===== src/rtl/stopwatch_pkg.sv =====
// Shared definitions for the stopwatch controller: state codes and default tick derivation.
package stopwatch_pkg;

    localparam int unsigned STATE_W         = 2;
    localparam int unsigned CLK_FREQ_HZ_DEF = 100_000_000;
    localparam int unsigned TICK_HZ_DEF     = 100;

    typedef enum logic [STATE_W-1:0] {
        ST_IDLE  = 2'd0,
        ST_RUN   = 2'd1,
        ST_LAP   = 2'd2,
        ST_PAUSE = 2'd3
    } state_t;

    function automatic int unsigned tick_div(input int unsigned clk_hz, input int unsigned tick_hz);
        return clk_hz / tick_hz;
    endfunction

    function automatic logic is_running(input state_t s);
        return (s == ST_RUN) || (s == ST_LAP);
    endfunction

endpackage


===== src/rtl/stopwatch_ctrl_tick_prescaler.sv =====
// Count-enable prescaler: divides clk by TICK_DIV while enabled, holds its phase otherwise.
module tick_prescaler #(
    parameter int unsigned TICK_DIV = 4
) (
    input  logic i_clk,
    input  logic i_reset,
    input  logic i_en,
    input  logic i_clr,
    input  logic i_hold,
    output logic o_tick_c
);

    localparam int unsigned P_W = $clog2(TICK_DIV);
    localparam logic [P_W-1:0] P_LAST = P_W'(TICK_DIV - 1);

    logic [P_W-1:0] r_p;
    logic           w_at_last;
    logic           w_adv;

    // A hold request still lets a due tick through so the terminal count is never lost.
    assign w_at_last = (r_p == P_LAST);
    assign w_adv     = i_en & (~i_hold | w_at_last);
    assign o_tick_c  = w_adv & w_at_last;

    always_ff @(posedge i_clk) begin
        if (i_reset || i_clr) begin
            r_p <= '0;
        end else if (w_adv) begin
            r_p <= w_at_last ? '0 : r_p + P_W'(1);
        end
    end

endmodule


===== src/rtl/stopwatch_ctrl.sv =====
// Stopwatch control FSM: turns debounced button pulses into count/clear/lap/freeze controls.
module stopwatch_ctrl
    import stopwatch_pkg::*;
#(
    parameter int unsigned CLK_FREQ_HZ = CLK_FREQ_HZ_DEF,
    parameter int unsigned TICK_HZ     = TICK_HZ_DEF,
    parameter int unsigned TICK_DIV    = tick_div(CLK_FREQ_HZ, TICK_HZ)
) (
    input  logic               i_clk,
    input  logic               i_reset,
    input  logic               i_btn_start_stop,
    input  logic               i_btn_lap_clear,
    input  logic               i_time_max,
    output logic               o_count_en,
    output logic               o_count_clr,
    output logic               o_lap_latch,
    output logic               o_disp_freeze,
    output logic               o_running,
    output logic [STATE_W-1:0] o_state
);

    state_t r_state;
    state_t w_next_state;
    logic   w_clr_c;
    logic   w_lap_c;
    logic   w_tick_c;
    logic   w_pre_en;
    logic   w_pre_clr;

    logic   r_count_en;
    logic   r_count_clr;
    logic   r_lap_latch;
    logic   r_disp_freeze;
    logic   r_running;

    assign w_pre_en  = is_running(r_state) & ~i_time_max;
    assign w_pre_clr = (r_state == ST_IDLE);

    tick_prescaler #(
        .TICK_DIV (TICK_DIV)
    ) u_prescaler (
        .i_clk    (i_clk),
        .i_reset  (i_reset),
        .i_en     (w_pre_en),
        .i_clr    (w_pre_clr),
        .i_hold   (i_btn_start_stop),
        .o_tick_c (w_tick_c)
    );

    // Start/stop always beats lap/clear; time_max forces a stop and locks out restart.
    always_comb begin
        w_next_state = r_state;
        w_clr_c      = 1'b0;
        w_lap_c      = 1'b0;
        case (r_state)
            ST_IDLE: begin
                if (i_btn_start_stop)     w_next_state = ST_RUN;
                else if (i_btn_lap_clear) w_clr_c      = 1'b1;
            end
            ST_RUN: begin
                if (i_time_max || i_btn_start_stop) begin
                    w_next_state = ST_PAUSE;
                end else if (i_btn_lap_clear) begin
                    w_next_state = ST_LAP;
                    w_lap_c      = 1'b1;
                end
            end
            ST_LAP: begin
                if (i_time_max || i_btn_start_stop) w_next_state = ST_PAUSE;
                else if (i_btn_lap_clear)           w_next_state = ST_RUN;
            end
            ST_PAUSE: begin
                if (i_btn_start_stop && !i_time_max) begin
                    w_next_state = ST_RUN;
                end else if (i_btn_lap_clear) begin
                    w_next_state = ST_IDLE;
                    w_clr_c      = 1'b1;
                end
            end
            default: w_next_state = ST_IDLE;
        endcase
    end

    always_ff @(posedge i_clk) begin
        if (i_reset) begin
            r_state       <= ST_IDLE;
            r_count_en    <= 1'b0;
            r_count_clr   <= 1'b0;
            r_lap_latch   <= 1'b0;
            r_disp_freeze <= 1'b0;
            r_running     <= 1'b0;
        end else begin
            r_state       <= w_next_state;
            r_count_en    <= w_tick_c;
            r_count_clr   <= w_clr_c;
            r_lap_latch   <= w_lap_c;
            r_disp_freeze <= (w_next_state == ST_LAP);
            r_running     <= is_running(w_next_state);
        end
    end

    assign o_count_en    = r_count_en;
    assign o_count_clr   = r_count_clr;
    assign o_lap_latch   = r_lap_latch;
    assign o_disp_freeze = r_disp_freeze;
    assign o_running     = r_running;
    assign o_state       = r_state;

endmodule


===== config.mk =====
export PLATFORM = ihp-sg13g2
export DESIGN_NAME = stopwatch_ctrl
export DESIGN_NICKNAME = d
export VERILOG_FILES = /design/src/rtl/stopwatch_pkg.sv /design/src/rtl/stopwatch_ctrl_tick_prescaler.sv /design/src/rtl/stopwatch_ctrl.sv
export SDC_FILE = /design/constraint.sdc
export NUM_CORES = 1
export LEC_CHECK = 0
export ABC_AREA = 1
export BUFFER_PORTS_ARGS = -buffer_cell sg13g2_buf_4
export CAP_MARGIN = 20
export CELL_PAD_IN_SITES_DETAIL_PLACEMENT = 2
export CELL_PAD_IN_SITES_GLOBAL_PLACEMENT = 2
export CORE_ASPECT_RATIO = 1.5
export CORE_MARGIN = 18
export CORE_UTILIZATION = 39
export DETAILED_ROUTE_END_ITERATION = 8
export MAX_ROUTING_LAYER = Metal4
export PLACE_DENSITY = 0.86
export SLEW_MARGIN = 30
export SYNTH_ARGS = -nofsm -noshare
export SYNTH_HDL_FRONTEND = slang
export SYNTH_HIERARCHICAL = 1
export SYNTH_SLANG_ARGS = --single-unit

===== constraint.sdc =====
create_clock -name i_clk -period 1.4 [get_ports i_clk]
set_clock_uncertainty 0.1 [all_clocks]
set_input_delay 0.14 -clock i_clk [delete_from_list [all_inputs] [get_ports i_clk]]
set_output_delay 0.14 -clock i_clk [all_outputs]
set_load 0.02 [all_outputs]

==> run_results.csv <==
group,metric,value,unit
run_status,status,"complete, but fails checks",
run_status,violations,"setup timing",
clock_tree,cts.sink_count,27,
finish,antenna_cells,0,
floorplanning,fp.dieH,141,um
synthesis,ys_seq_area_share,46.4,%
synthesis,yosys.cell_types.count,28,
setup_path,crit_arrival,1.38,ns
synthesis,syn_area,2850,um2
clock_tree,clockBufferDepth,2,
grt,grt_pass1_wl,9850,um
floorplanning,dieArea,14900,um2
synthesis,synth_cells,198,
drt,ant_nets,0,
clock_tree,cts_buffers,5,
clock_tree,root_buffer,"buf_4",
floorplanning,core_area,7050,um2
sta,setup_violations,1,
sta,fanout_violations,0,
setup_path,required,1.38,ns
setup_path,crit_family,"simple AND/OR/NAND/NOR gates",
floorplanning,initial_utilization,40.4,%
drt,vias,1535,
finish,final_util,51.1,%
floorplanning,rows,27,
clock_tree,cts_tree,"done",
synthesis,ys.flop_type,"dfrbpq_1",
sta,hold_violations,0,
setup_path,slowest_delay,0.21,ns
placed_design,portBuffers,11,
setup_path,critPathMostFrequentCell,"nor2_2",
floorplanning,ios,12,
clock_tree,clock_latency,0.20,ns
synthesis,ys_seq_elements,27,
finish,nets,283,
pwr,p_leak,220,nW
sta,setup_tns,-0.00855,ns
setup_path,crit_path_max_fanout,7,
drt,first_pass_iters,4,
grt,gr-total-overflow,0,
drt,drc,0,
setup_path,end_kind,"flip-flop",
placed_design,place_hpwl,5010,um
worst_hold_path,holdCritPathClass,"input port to flip-flop",
sta,fin_ws,-0.00855,ns
sta,period_share,101,%
sta,fmaxAchievable,0.710,GHz
sta,relSlewSlack,92.0,%
setup_path,cp_slowest_cell,"dfrbpq_1",
placed_design,post-place-ws,-0.0354,ns
drt,wl_per_cell,24.2,um
grt,antenna_found_initial,0,
drt,wl_metal2,4490,um
drt,dr.first_iter.drc_count,59,
placed_design,gp_congestion,0.600,
finish,final_area,3610,um2
floorplanning,tap-cell-count,0,
drt,vias_per_cell,5.54,
setup_path,path_class,"flip-flop to flip-flop",
finish,synthToLayoutAreaGrowth,26.4,%
placed_design,dp_cells,248,
sta,finalMaxSlewViolations,0,
grt,grt_pass1_vias,1510,
placed_design,post_dp_cell_area,3280,um2
finish,drive_above_1_share,29.6,%
setup_path,reg2reg_from,"u_prescaler/r_p[5]$_SDFFE_PP0P_",
clock_tree,hold_buffers,0,
clock_tree,clk_pin_slew,0.05,ns
grt,grt_usage,8.39,%
drt,dr_wl_metal4,164,um
clock_tree,htree_num_levels,2,
sta,rsz0062_at_grt,"true",
synthesis,synth.avg_cell_area,14.4,um2
job,max_cap_viol_count,0,
pwr,peakVddDrop,0.00489,V
sta,worst_slew_pin_slew,0.199,ns
setup_path,critical_path.startpoint,"u_prescaler/r_p[5]$_SDFFE_PP0P_",
grt,grt_max_degree,9,
setup_path,path_cells,"nand3_1 > buf_1 > nor2_2 > nand2_2 > nor2_2 > nor2_2 > buf_8 > buf_1 > nor2b_2 > nor2_1 > nor3_1",
setup_path,start_kind,"flip-flop",
pwr,p_per_area,458,nW/um2
sta,period_needed,1.41,ns
drt,routed_wirelength,6700,um
finish,stdcell_count,277,
floorplanning,die_w,106,um
setup_path,path_buf_inv,3,
synthesis,synth_warnings,4,
drt,wl_metal3,2040,um
worst_hold_path,min-delay-start,"i_reset",
## metrics by stage
step | hold WS [ns] | power, mW
floorplan | 0.0928 | 1.24
global placement | 0.196 | 1.33
detailed placement | 0.205 | 1.34
CTS | 0.00934 | 1.64
global route | 0.0103 | 1.72
finish | 0.0155 | 1.65
## routing by layer
layer / vias up / global-route usage [%] / share of wire, %
Metal5: - / - / 0
Metal3: 23 / 7.03 / 31
Metal4: 0 / 0.0322 / 2.4
Metal2: 720 / 18.5 / 67
Metal1: 792 / - / -
## synth_stat cells, types with 3 or more instances
cell type | instances | area (um2)
a21oi_1 | 12 | 109
and2_1 | 3 | 27.2
dfrbpq_1 | 27 | 1320
inv_1 | 17 | 92.5
inv_2 | 5 | 36.3
nand2_1 | 31 | 225
nand2_2 | 7 | 76.2
nand3_1 | 8 | 72.6
nand4_1 | 4 | 43.5
nor2_1 | 26 | 189
nor2_2 | 12 | 131
nor2b_1 | 4 | 36.3
nor2b_2 | 3 | 38.1
nor3_1 | 13 | 118
nor3_2 | 6 | 98.0
## cells in the final DEF, fill, tap and decap left out, types with 3 or more instances in the layout
cell and n:
inv_1 17, buf_4 16, buf_2 4, nand2_2 11
nor2_2 16, and2_1 3, nor3_2 6, dfrbpq_1 14
nand4_1 4, tiehi 27, inv_2 6, a21oi_1 12
nor2_1 22, nor3_1 13, dfrbpq_2 13, nor2b_1 3
nand3_1 8, nand2_1 27, nor2b_2 4, buf_1 34
## report_power, final
group          internal (mW)  switching [mW]
Clock                  0.135           0.173
Sequential              1.07         0.00934
Combinational          0.102           0.160
Total                   1.31           0.342
## cells by family (layout without fill, tap and decap cells)
group                  Yosys count  count (layout)  synth area share [%]
AO/OA/AOI/OAI                   18              18                  6.23
AND/OR/NAND/NOR                123             123                  39.5
buffers and inverters           26              80                  6.36
flip-flops                      27              27                  46.4
XOR/XNOR                         2               2                  1.02
other                            2              27                 0.509
## flip-flops by register name (all words and copies together) (netlist names)
signal / flops
o_state: 2
o_count_en: 1
u_prescaler/r_p: 20
o_disp_freeze: 1
o_count_clr: 1
o_running: 1
o_lap_latch: 1
## repair_timing
item | CTS | global route
endpoints found under the hold margin | 0 | 0
setup endpoints to repair | 10 | 18
setup buffers | 2 | 21
cloned | 0 | 0
gates resized for setup | 4 | 23
pin swaps | 3 | 17
## final timing paths
kind | end | slack [ns] | depth (start not counted)
max | u_prescaler/r_p[6]$_SDFFE_PP0P_ | -0.009 | 11
min | o_state[1]$_SDFF_PP0_ | 0.02 | 2
max reg2reg | u_prescaler/r_p[6]$_SDFFE_PP0P_ | -0.009 | 11
min reg2reg | u_prescaler/r_p[15]$_SDFFE_PP0P_ | 0.22 | 2
## final cells by class
class	count	area [um2]
Clock buffer	5	72.6
Timing Repair Buffer	50	466
Sequential cell	27	1350
Fill cell	494	3450
Tie cell	27	196
Inverter	24	152
Clock inverter	1	5.44
Multi-Input combinational cell	143	1370
Power figures use the tool's default switching activity.
